===== src/rtl/sync_fifo_mp_pkg.sv =====
`default_nettype none
// ============================================================================
// Module   : sync_fifo_mp_pkg
// Purpose  : Shared constants and width helpers for the multi-port FIFO.
//            ptr_width() gives the (log2(DEPTH)+1)-bit pointer/count width,
//            num_width() gives the width of a per-cycle push/pop count.
// Revision : 1.0 - initial release
// ============================================================================
package sync_fifo_mp_pkg;

    // Memory initialisation applied while reset is asserted
    localparam int C_RESET_MODE_NONE = 0;  // contents left undefined
    localparam int C_RESET_MODE_ZERO = 1;  // all entries cleared
    localparam int C_RESET_MODE_FRL  = 3;  // mem[i] = i, FIFO starts full

    // One extra pointer bit distinguishes full from empty
    function automatic int ptr_width(input int depth);
        return $clog2(depth) + 1;
    endfunction

    // Enough bits to encode 0..nports
    function automatic int num_width(input int nports);
        return $clog2(nports + 1);
    endfunction

endpackage
`default_nettype wire


===== src/rtl/sync_fifo_mp_ptr.sv =====
`default_nettype none
// ============================================================================
// Module   : sync_fifo_mp_ptr
// Purpose  : One FIFO pointer: reset value, override load, optional
//            checkpoint save/restore and advance by a variable amount.
//            Priority: reset > override > restore > advance.
// Ports    : clk, reset          - clock, synchronous active-high reset
//            adv_en_i/adv_num_i  - advance pointer by adv_num_i
//            chg_en_i/chg_val_i  - load chg_val_i
//            ckpt_save_i         - capture the post-update pointer value
//            ckpt_restore_i      - reload pointer from the checkpoint
//            ptr_o               - current pointer
// Revision : 1.0 - initial release
// ============================================================================
module sync_fifo_mp_ptr #(
    parameter int              PW      = 6,
    parameter logic [PW-1:0]   RST_VAL = '0,
    parameter bit              CKPT_EN = 1'b0
) (
    input  logic          clk,
    input  logic          reset,
    input  logic          adv_en_i,
    input  logic [PW-1:0] adv_num_i,
    input  logic          chg_en_i,
    input  logic [PW-1:0] chg_val_i,
    input  logic          ckpt_save_i,
    input  logic          ckpt_restore_i,
    output logic [PW-1:0] ptr_o
);

    logic [PW-1:0] ptr_q;
    logic [PW-1:0] ptr_d;
    logic [PW-1:0] ckpt_val;
    logic          restore_act;

    always_comb begin
        ptr_d = ptr_q;
        if (chg_en_i) begin
            ptr_d = chg_val_i;
        end else if (restore_act) begin
            ptr_d = ckpt_val;
        end else if (adv_en_i) begin
            ptr_d = ptr_q + adv_num_i;   // wraps mod 2^PW
        end
    end

    always_ff @(posedge clk) begin
        if (reset) begin
            ptr_q <= RST_VAL;
        end else begin
            ptr_q <= ptr_d;
        end
    end

    generate
        if (CKPT_EN) begin : g_ckpt
            logic [PW-1:0] ckpt_q;
            // Save captures the value the pointer takes at this edge; a
            // simultaneous restore wins and leaves the checkpoint untouched.
            always_ff @(posedge clk) begin
                if (reset) begin
                    ckpt_q <= RST_VAL;
                end else if (ckpt_save_i && !ckpt_restore_i) begin
                    ckpt_q <= ptr_d;
                end
            end
            assign ckpt_val    = ckpt_q;
            assign restore_act = ckpt_restore_i;
        end else begin : g_no_ckpt
            logic unused_ckpt;
            assign unused_ckpt = ckpt_save_i | ckpt_restore_i;
            assign ckpt_val    = '0;
            assign restore_act = 1'b0;
        end
    endgenerate

    assign ptr_o = ptr_q;

endmodule
`default_nettype wire


===== src/rtl/sync_fifo_mp.sv =====
`default_nettype none
// ============================================================================
// Module   : sync_fifo_mp
// Purpose  : Synchronous FIFO accepting up to N_WR pushes and N_RD pops per
//            cycle (all-or-nothing per side), combinational read of the first
//            N_RD entries, pointer override for flush/recovery.
//            Optional write-pointer checkpoint enabled by the macro
//            SYNC_FIFO_MP_CHECKPOINT_EN (ckpt_* inputs ignored without it).
// Ports    : clk, reset            - clock, synchronous active-high reset
//            w_num, din            - push count and data (slot 0 = low bits)
//            w_ptr, w_fail         - write pointer, push rejected
//            r_num                 - pop count
//            dout, dout_valid      - head entries and their validity
//            r_ptr, r_fail         - read pointer, pop rejected
//            count, full, empty    - occupancy and flags
//            change_{r,w}_ptr_*    - pointer override enable/value
//            ckpt_save/ckpt_restore- write-pointer checkpoint controls
// Revision : 1.0 - initial release
// ============================================================================
module sync_fifo_mp
    import sync_fifo_mp_pkg::*;
#(
    parameter  int DEPTH      = 32,
    parameter  int WIDTH      = 32,
    parameter  int N_WR       = 2,
    parameter  int N_RD       = 2,
    parameter  int RESET_MODE = C_RESET_MODE_NONE,
    localparam int PW         = ptr_width(DEPTH),
    localparam int WN         = num_width(N_WR),
    localparam int RN         = num_width(N_RD)
) (
    input  logic                  clk,
    input  logic                  reset,
    input  logic [WN-1:0]         w_num,
    input  logic [N_WR*WIDTH-1:0] din,
    output logic [PW-1:0]         w_ptr,
    output logic                  w_fail,
    input  logic [RN-1:0]         r_num,
    output logic [N_RD*WIDTH-1:0] dout,
    output logic [N_RD-1:0]       dout_valid,
    output logic [PW-1:0]         r_ptr,
    output logic                  r_fail,
    output logic [PW-1:0]         count,
    output logic                  full,
    output logic                  empty,
    input  logic                  change_r_ptr_en,
    input  logic                  change_w_ptr_en,
    input  logic [PW-1:0]         change_r_ptr_value,
    input  logic [PW-1:0]         change_w_ptr_value,
    input  logic                  ckpt_save,
    input  logic                  ckpt_restore
);

    localparam int            AW       = PW - 1;
    localparam logic [PW-1:0] C_DEPTH  = PW'(DEPTH);
    localparam logic [PW-1:0] C_W_RST  = (RESET_MODE == C_RESET_MODE_FRL) ? PW'(DEPTH) : {PW{1'b0}};

`ifdef SYNC_FIFO_MP_CHECKPOINT_EN
    localparam bit CKPT_EN = 1'b1;
    logic ckpt_restore_act;
    assign ckpt_restore_act = ckpt_restore;
`else
    localparam bit CKPT_EN = 1'b0;
    logic ckpt_restore_act;
    assign ckpt_restore_act = 1'b0;
`endif

    logic [WIDTH-1:0] mem_q [DEPTH];
    logic [PW-1:0]    free;
    logic [PW-1:0]    w_num_ext;
    logic [PW-1:0]    r_num_ext;
    logic             push_ok;
    logic             pop_ok;
    logic [AW-1:0]    wr_idx [N_WR];
    logic [AW-1:0]    rd_idx [N_RD];

    assign w_num_ext = PW'(w_num);
    assign r_num_ext = PW'(r_num);

    // Occupancy from registered pointers only: same-cycle pops never make
    // room for same-cycle pushes and vice versa.
    assign count = w_ptr - r_ptr;
    assign free  = C_DEPTH - count;
    assign full  = (count == C_DEPTH);
    assign empty = (count == '0);

    assign push_ok = !change_w_ptr_en && !ckpt_restore_act
                     && (w_num_ext <= PW'(N_WR)) && (w_num_ext <= free);
    assign pop_ok  = !change_r_ptr_en
                     && (r_num_ext <= PW'(N_RD)) && (r_num_ext <= count);

    assign w_fail = (w_num != '0) && !push_ok;
    assign r_fail = (r_num != '0) && !pop_ok;

    // Memory index is the low AW bits, so slot offsets wrap DEPTH-1 -> 0.
    generate
        for (genvar k = 0; k < N_WR; k++) begin : g_wr_idx
            assign wr_idx[k] = w_ptr[AW-1:0] + AW'(k);
        end
        for (genvar k = 0; k < N_RD; k++) begin : g_rd
            assign rd_idx[k]                 = r_ptr[AW-1:0] + AW'(k);
            assign dout[k*WIDTH +: WIDTH]    = mem_q[rd_idx[k]];
            assign dout_valid[k]             = (PW'(k) < count);
        end
    endgenerate

    always_ff @(posedge clk) begin
        if (reset) begin
            if (RESET_MODE == C_RESET_MODE_ZERO) begin
                for (int i = 0; i < DEPTH; i++) begin
                    mem_q[i] <= '0;
                end
            end else if (RESET_MODE == C_RESET_MODE_FRL) begin
                // Free-register-list preload: entry i holds register tag i
                for (int i = 0; i < DEPTH; i++) begin
                    mem_q[i] <= WIDTH'(i);
                end
            end
        end else if (push_ok) begin
            for (int k = 0; k < N_WR; k++) begin
                if (PW'(k) < w_num_ext) begin
                    mem_q[wr_idx[k]] <= din[k*WIDTH +: WIDTH];
                end
            end
        end
    end

    sync_fifo_mp_ptr #(
        .PW      (PW),
        .RST_VAL (C_W_RST),
        .CKPT_EN (CKPT_EN)
    ) u_w_ptr (
        .clk            (clk),
        .reset          (reset),
        .adv_en_i       (push_ok),
        .adv_num_i      (w_num_ext),
        .chg_en_i       (change_w_ptr_en),
        .chg_val_i      (change_w_ptr_value),
        .ckpt_save_i    (ckpt_save),
        .ckpt_restore_i (ckpt_restore),
        .ptr_o          (w_ptr)
    );

    sync_fifo_mp_ptr #(
        .PW      (PW),
        .RST_VAL ({PW{1'b0}}),
        .CKPT_EN (1'b0)
    ) u_r_ptr (
        .clk            (clk),
        .reset          (reset),
        .adv_en_i       (pop_ok),
        .adv_num_i      (r_num_ext),
        .chg_en_i       (change_r_ptr_en),
        .chg_val_i      (change_r_ptr_value),
        .ckpt_save_i    (1'b0),
        .ckpt_restore_i (1'b0),
        .ptr_o          (r_ptr)
    );

endmodule
`default_nettype wire


===== config.mk =====
export PLATFORM = ihp-sg13g2
export DESIGN_NAME = sync_fifo_mp
export DESIGN_NICKNAME = d
export VERILOG_FILES = /design/src/rtl/sync_fifo_mp_pkg.sv /design/src/rtl/sync_fifo_mp_ptr.sv /design/src/rtl/sync_fifo_mp.sv
export SDC_FILE = /design/constraint.sdc
export NUM_CORES = 2
export LEC_CHECK = 0
export BUFFER_PORTS_ARGS = -buffer_cell sg13g2_buf_2
export CORE_MARGIN = 24
export CORE_UTILIZATION = 45
export DETAILED_ROUTE_END_ITERATION = 7
export HOLD_SLACK_MARGIN = 0.03
export PLACE_DENSITY = 0.71
export SLEW_MARGIN = 40
export SYNTH_ARGS = -nofsm -noshare
export SYNTH_HDL_FRONTEND = slang
export SYNTH_SLANG_ARGS = --single-unit

===== constraint.sdc =====
create_clock -name clk -period 4.1 [get_ports clk]
set_input_delay 0.615 -clock clk [delete_from_list [all_inputs] [get_ports clk]]
set_output_delay 0.615 -clock clk [all_outputs]
set_load 0.1 [all_outputs]

=== After elaboration in Yosys (flattened, before gate mapping) ===
Memory sizes are Yosys's and may differ from the RTL's. A register that Yosys moved wholly into a read port is not among the register bits.
Index checks and enable logic that the tools add are counted.

* Register bits after elaboration: 12
* Bits in writable memories: 1024
* Input bits: 86
* Output and inout port bits: 88
* Logic and storage cells: 47
* Memories kept: 1

{| class="wikitable"
|+ Memory list
! memory !! words !! width !! read ports !! clocked after memory_dff !! write ports !! RTL line !! source
|-
| mem_q || 32 || 32 || 2 || 1 || 2 || sync_fifo_mp.sv:68 || <nowiki>logic [WIDTH-1:0] mem_q [DEPTH];</nowiki>
|}

* $add $sub $neg: 6
* Order comparisons: 8
* Equality and inequality tests: 1
* Multiplexer cells: 14
* Reductions and logical operators: 15

{| class="wikitable"
|+ Operators with widths
! kind !! count
|-
| 6-bit two-way mux || 4
|-
| 6-bit by 2-bit adder with 6-bit output || 2
|-
| 2-bit by 6-bit less-or-equal comparator with 1-bit output || 2
|-
| 1-bit by 6-bit less-than comparator with 1-bit output (first input constant) || 2
|-
| 5-bit by 1-bit adder with 5-bit output (second input constant) || 2
|-
| 5-bit two-way mux || 2
|-
| 1-bit two-way mux || 8
|-
| 2-bit nonzero test || 4
|-
| 6-bit == test (second input constant) || 1
|-
| 1-bit logical AND || 6
|-
| 6-bit logical NOT || 1
|-
| 6-bit subtractor || 1
|-
| 6-bit subtractor (first input constant) || 1
|-
| 2-bit less-or-equal comparator (second input constant) || 2
|-
| 1-bit logical NOT || 4
|-
| 1-bit by 2-bit less-than comparator with 1-bit output (first input constant) || 2
|}

=== Depth between registers and ports, before layout ===
* Depth in word-level cells: 7
* Mapped depth: 19
* Gate-level depth less buffers: 9

=== Hierarchy ===
From an unflattened synthesis, not the netlist that was laid out.

* Cells, all modules: 5631
* Area total of the unflattened synthesis: 117325.0 um2

{| class="wikitable"
|+ By module, submodules not included
! module !! times used !! cells an instance !! area each (um2) !! seq. area each (um2)
|-
| sync_fifo_mp || 1 || 5507 || 115670.2 || 50164.5
|-
| sync_fifo_mp_ptr || 2 || 62 || 827.4 || 293.9
|}

=== Least setup slack after synthesis ===
Ideal clock, no wire load.

* Path kind: reg-to-output
* Start: register u_r_ptr.ptr_q[0] (netlist: u_r_ptr.ptr_o[0])
* End: output port w_fail
* Arrival time: 3025 ps
* Data required time: 3485 ps
* Setup slack: 460 ps
* Stages on the path, launching flop included: 15
* Path buffers: 7
* Cell sequence: dfrbpq_1 -> buf_16 -> xor2_1 -> or2_1 -> buf_1 -> nand3_1 -> mux2_1 -> buf_4 -> buf_8 -> nor2_1 -> buf_2 -> buf_8 -> buf_4 -> o21ai_1 -> a21oi_1

* Cells in the longest elaborated chain, start to end: 6

{| class="wikitable"
|+ Ends and longest elaborated chain
! element !! RTL line !! source
|-
| start, declared || sync_fifo_mp_ptr.sv:31 || <nowiki>logic [PW-1:0] ptr_q;</nowiki>
|-
| start signal, assigned || sync_fifo_mp_ptr.sv:51 || <nowiki>ptr_q <= ptr_d;</nowiki>
|-
| 6-bit subtractor || sync_fifo_mp.sv:82 || <nowiki>assign count = w_ptr - r_ptr;</nowiki>
|-
| net count[0] || sync_fifo_mp.sv:43 || <nowiki>output logic [PW-1:0] count,</nowiki>
|-
| 6-bit subtractor || sync_fifo_mp.sv:83 || <nowiki>assign free = C_DEPTH - count;</nowiki>
|-
| 2-bit by 6-bit less-or-equal comparator with 1-bit output || sync_fifo_mp.sv:88 || <nowiki>&& (w_num_ext <= PW'(N_WR)) && (w_num_ext <= free);</nowiki>
|-
| 1-bit logical AND || sync_fifo_mp.sv:88 ||
|-
| 1-bit logical NOT || sync_fifo_mp.sv:92 || <nowiki>assign w_fail = (w_num != '0) && !push_ok;</nowiki>
|-
| 1-bit logical AND || sync_fifo_mp.sv:92 ||
|-
| end, declared || sync_fifo_mp.sv:37 || <nowiki>output logic w_fail,</nowiki>
|}

The timed path passes the listed nets, and every way through them passes these cells.

==> impl_metrics.csv <==
group,metric,value,unit
critical_path,timing.rr.end,"mem_q[19][10]$_DFFE_PP_",
floorplanning,die_w,564,um
min_path,holdPathStages,2,
floorplanning,tap_cells,0,
sta,fanout_violations,1,
power,p_int,26.3,mW
logic_synthesis,synth_cell_types,35,
critical_path,end_kind,"flop",
clocking,cts_buffers,180,
sta,setup_viol,0,
critical_path,reg2reg_depth,13,
floorplanning,initial_core_util,45.5,%
logic_synthesis,synth_area_leaders,"dfrbpq_1 43%, mux4_1 20%, mux2_1 7.9%",
sta,period_minus_slack,3.92,ns
power,seqPwrFrac,50.2,%
global_routing,grt_use_total,14.3,%
clocking,cts.hold.buffers_added,0,
routing,vias_per_cell,7.72,
global_routing,grt_pass1_wl,505000,um
global_routing,grt_max_degree,17,
min_path,hold_end,"mem_q[30][23]$_DFFE_PP_",
power,p_total,35.2,mW
sta,hold_ws,0.303,ns
sta,rsz0062_at_grt,"false",
clocking,ctsRootBufferMaster,"buf_16",
logic_synthesis,synth_top_area_cell,"dfrbpq_1",
sta,clock_skew,0.0266,ns
logic_synthesis,synth_top_area_share,42.6,%
sta,max_freq,255,MHz
global_routing,grt_pass1_vias,54600,
clocking,cts.sinks,1041,
floorplanning,die-area,0.318,mm^2
routing,vias,58000,
floorplanning,die_h,564,um
min_path,hold_class,"flop to flop",
power,swShare,25.3,%
floorplanning,io_pins,174,
place,io_buffers,171,
routing,postRouteAntennaNets,0,
clocking,path_clk_slew,0.03,ns
critical_path,r2r_slack,0.18,ns
logic_synthesis,seq_area_frac_synth,42.6,%
cells_and_area,layout-drive-gt1-share,6.67,%
power,pwr-share-comb,21.5,%
job,maxCapViolations,0,
logic_synthesis,syn_avg_cell_area,19.9,um^2
cells_and_area,final_cells,7521,
critical_path,worstSetupPathType,"flop to flop",
routing,post-route-drc-count,0,
critical_path,critPathMaxFanout,8,
logic_synthesis,netlist_area,0.120,mm^2
sta,tightest_slew,1.25,ns
critical_path,cp.required,4.40,ns
place,dp.cells,7331,
routing,drt_pass1_iterations,5,
routing,drt_first_iter_violations,6397,
floorplanning,std_cell_rows,135,
critical_path,crit_arrival,4.23,ns
status,status,"finished with violations",
place,hpwlAfterDp,279000,um
place,gp_congestion,0.549,
critical_path,r2r_start,"u_r_ptr.ptr_o[0]$_SDFFE_PP0P_",
global_routing,grt_antenna_before_repair,1,
power,clkPwrFrac,28.4,%
cells_and_area,layout.nets,7604,
clocking,h-tree-depth,5,
logic_synthesis,yosys_warnings,1,
floorplanning,core_area,0.263,mm^2
cells_and_area,syn_to_final_growth,14.2,%
global_routing,overflow,0,
min_path,holdCritStartpoint,"mem_q[30][23]$_DFFE_PP_",
routing,wl,365000,um
clocking,cts_buffer_depth,4,
power,peakVddDrop,12.4,mV
cells_and_area,n_antenna_cell,0,
sta,finalMaxSlewViolations,0,
logic_synthesis,ys_seq_elements,1041,
power,powerDensity,257,mW/mm^2
power,leakagePower,8800,nW
clocking,cts_tree,"done",
sta,fin_crit_sh,95.7,%
critical_path,start_kind,"flop",
power,switchingPower,8.89,mW
status,violations,"max-fanout violations",
sta,finalSetupTns,0,ns
sta,hold_viol,0,
sta,slew-limit-headroom,50.0,%
routing,routedWlPerCell,48.5,um
clocking,clk_latency,0.44,ns
logic_synthesis,netlist_instances,6020,
## through the flow
| stage | utilization (%) | instance area (um^2) | worst slack [ns] |
|---|---|---|---|
| 5_1_grt | 51.9 | 137000 | 0.00340 |
| 6_report | 51.9 | 137000 | 0.177 |
| 4_1_cts | 51.9 | 137000 | 0.0000953 |
| 3_5_place_dp | 48.7 | 128000 | 0.260 |
| 2_1_floorplan | - | 127000 | 0.460 |
| 3_3_place_gp | 48.7 | 128000 | 0.0319 |
## registers in the layout, indices dropped and copies added, names as in the netlist, named ones only
name / count
mem_q: 1024
u_r_ptr.ptr_o: 6
u_w_ptr.ptr_o: 6
## power groups by stage
| stage | clock network, mW | logic (mW) | registers, mW |
|---|---|---|---|
| after floorplan | 0 | 5.71 | 17.0 |
| after global placement | 0 | 7.24 | 17.6 |
| after detailed placement | 0 | 7.39 | 17.7 |
| after CTS | 9.88 | 7.45 | 17.6 |
| after global routing | 10.3 | 7.97 | 17.8 |
| final | 9.98 | 7.55 | 17.6 |
## routing by layer
| layer | part of all wire [%] | routed length (um) | track usage, % | vias up |
|---|---|---|---|---|
| Metal1 | - | - | - | 25600 |
| Metal2 | 44 | 162000 | 33.4 | 27900 |
| Metal3 | 44 | 160000 | 22.8 | 4285 |
| Metal4 | 11 | 40200 | 1.86 | 225 |
| Metal5 | 0.74 | 2710 | 0.151 | - |
## how the worst max path moves through the flow
stage | start | endpoint | cells after the start
after global routing | u_r_ptr.ptr_o[1]$_SDFFE_PP0P_ | dout[46] | 11
after CTS | u_r_ptr.ptr_o[1]$_SDFFE_PP0P_ | dout[45] | 11
after detailed placement | u_r_ptr.ptr_o[0]$_SDFFE_PP0P_ | mem_q[30][1]$_DFFE_PP_ | 11
final | u_r_ptr.ptr_o[0]$_SDFFE_PP0P_ | mem_q[19][10]$_DFFE_PP_ | 13
after global placement | u_r_ptr.ptr_o[0]$_SDFFE_PP0P_ | mem_q[24][12]$_DFFE_PP_ | 11
after floorplan | u_r_ptr.ptr_o[0]$_SDFFE_PP0P_ | w_fail | 14
## cells in the mapped netlist (all sizes together)
cell and instances:
dfrbpq 1041, buf 878, o21ai 854, mux4 632, mux2 523, inv 307
nand3 306, a22oi 293, nand2b 260, nand2 174, and2 152, a21oi 151
nor2 134, nor3 110, a221oi 77, nand4 70, xnor2 13, nor2b 10
or2 9, xor2 8, a21o 5, or3 4, nor4 3, and4 2
and3 1, nand3b 1, or4 1, tiehi 1
## cells by family after synthesis
| group | count (synthesis) | synth area share, % |
|---|---|---|
| and+or+nand+nor | 1237 | 9.06 |
| AOI/OAI and AO/OA | 1380 | 11.3 |
| other | 1 | 0.00607 |
| DFF | 1041 | 42.6 |
| xor gates and xnor gates | 21 | 0.255 |
| muxes | 1155 | 28.1 |
| buffers and inverters | 1185 | 8.72 |
## critical path: stages, from the launching register on
cell and delay, ns:
dfrbpq_1 0.27, nor2b_2 0.22, a221oi_1 0.24, o21ai_1 0.20, or3_1 0.13, nand4_1 0.41, mux2_1 0.36, nand2_1 0.09
buf_1 0.20, buf_1 0.35, nand3_1 0.53, buf_1 0.30, buf_1 0.30, mux2_1 0.20
## what timing repair did
action / in CTS / in global routing
setup buffers: 2 / 3
endpoints found under the setup margin: 6 / 20
resized for setup: 1 / 4
cloned: 0 / 0
pin swaps: 1 / 1
## cell type report
type / count / area (um^2)
inverters: 307 / 1670
clock buffers: 184 / 8350
tie cells: 1041 / 7560
flip-flops and latches: 1041 / 51000
clock inverters: 1 / 5.44
repair buffers: 1154 / 9840
fillers: 14000 / 126000
multi-input cells: 3793 / 58200
## placed cells by master, fill, tap and decap left out
master | netlist | final
inv_1 | 307 | 308
and3_1 | 1 | 1
xor2_1 | 8 | 8
a21o_1 | 5 | 5
nor2_2 | 0 | 1
xnor2_1 | 13 | 13
nand2b_1 | 260 | 260
buf_2 | 147 | 263
nor2b_1 | 9 | 9
or4_1 | 1 | 1
nor2b_2 | 1 | 1
nor3_1 | 110 | 110
tiehi | 1 | 1041
nor2_1 | 134 | 133
or2_1 | 9 | 9
buf_1 | 538 | 842
nand2_1 | 172 | 172
nand2_2 | 2 | 2
and2_1 | 152 | 152
nand4_1 | 70 | 70
nand3_1 | 306 | 306
o21ai_1 | 854 | 854
dfrbpq_1 | 1041 | 1041
buf_16 | 4 | 201
a221oi_1 | 77 | 77
nand3b_1 | 1 | 1
a21oi_2 | 1 | 2
a22oi_1 | 293 | 293
nor4_1 | 3 | 3
mux4_1 | 632 | 632
buf_8 | 66 | 12
or3_1 | 4 | 4
a21oi_1 | 150 | 149
and4_1 | 2 | 2
mux2_1 | 523 | 523
buf_4 | 123 | 20
No activity file was read; power rests on OpenSTA's default activity.
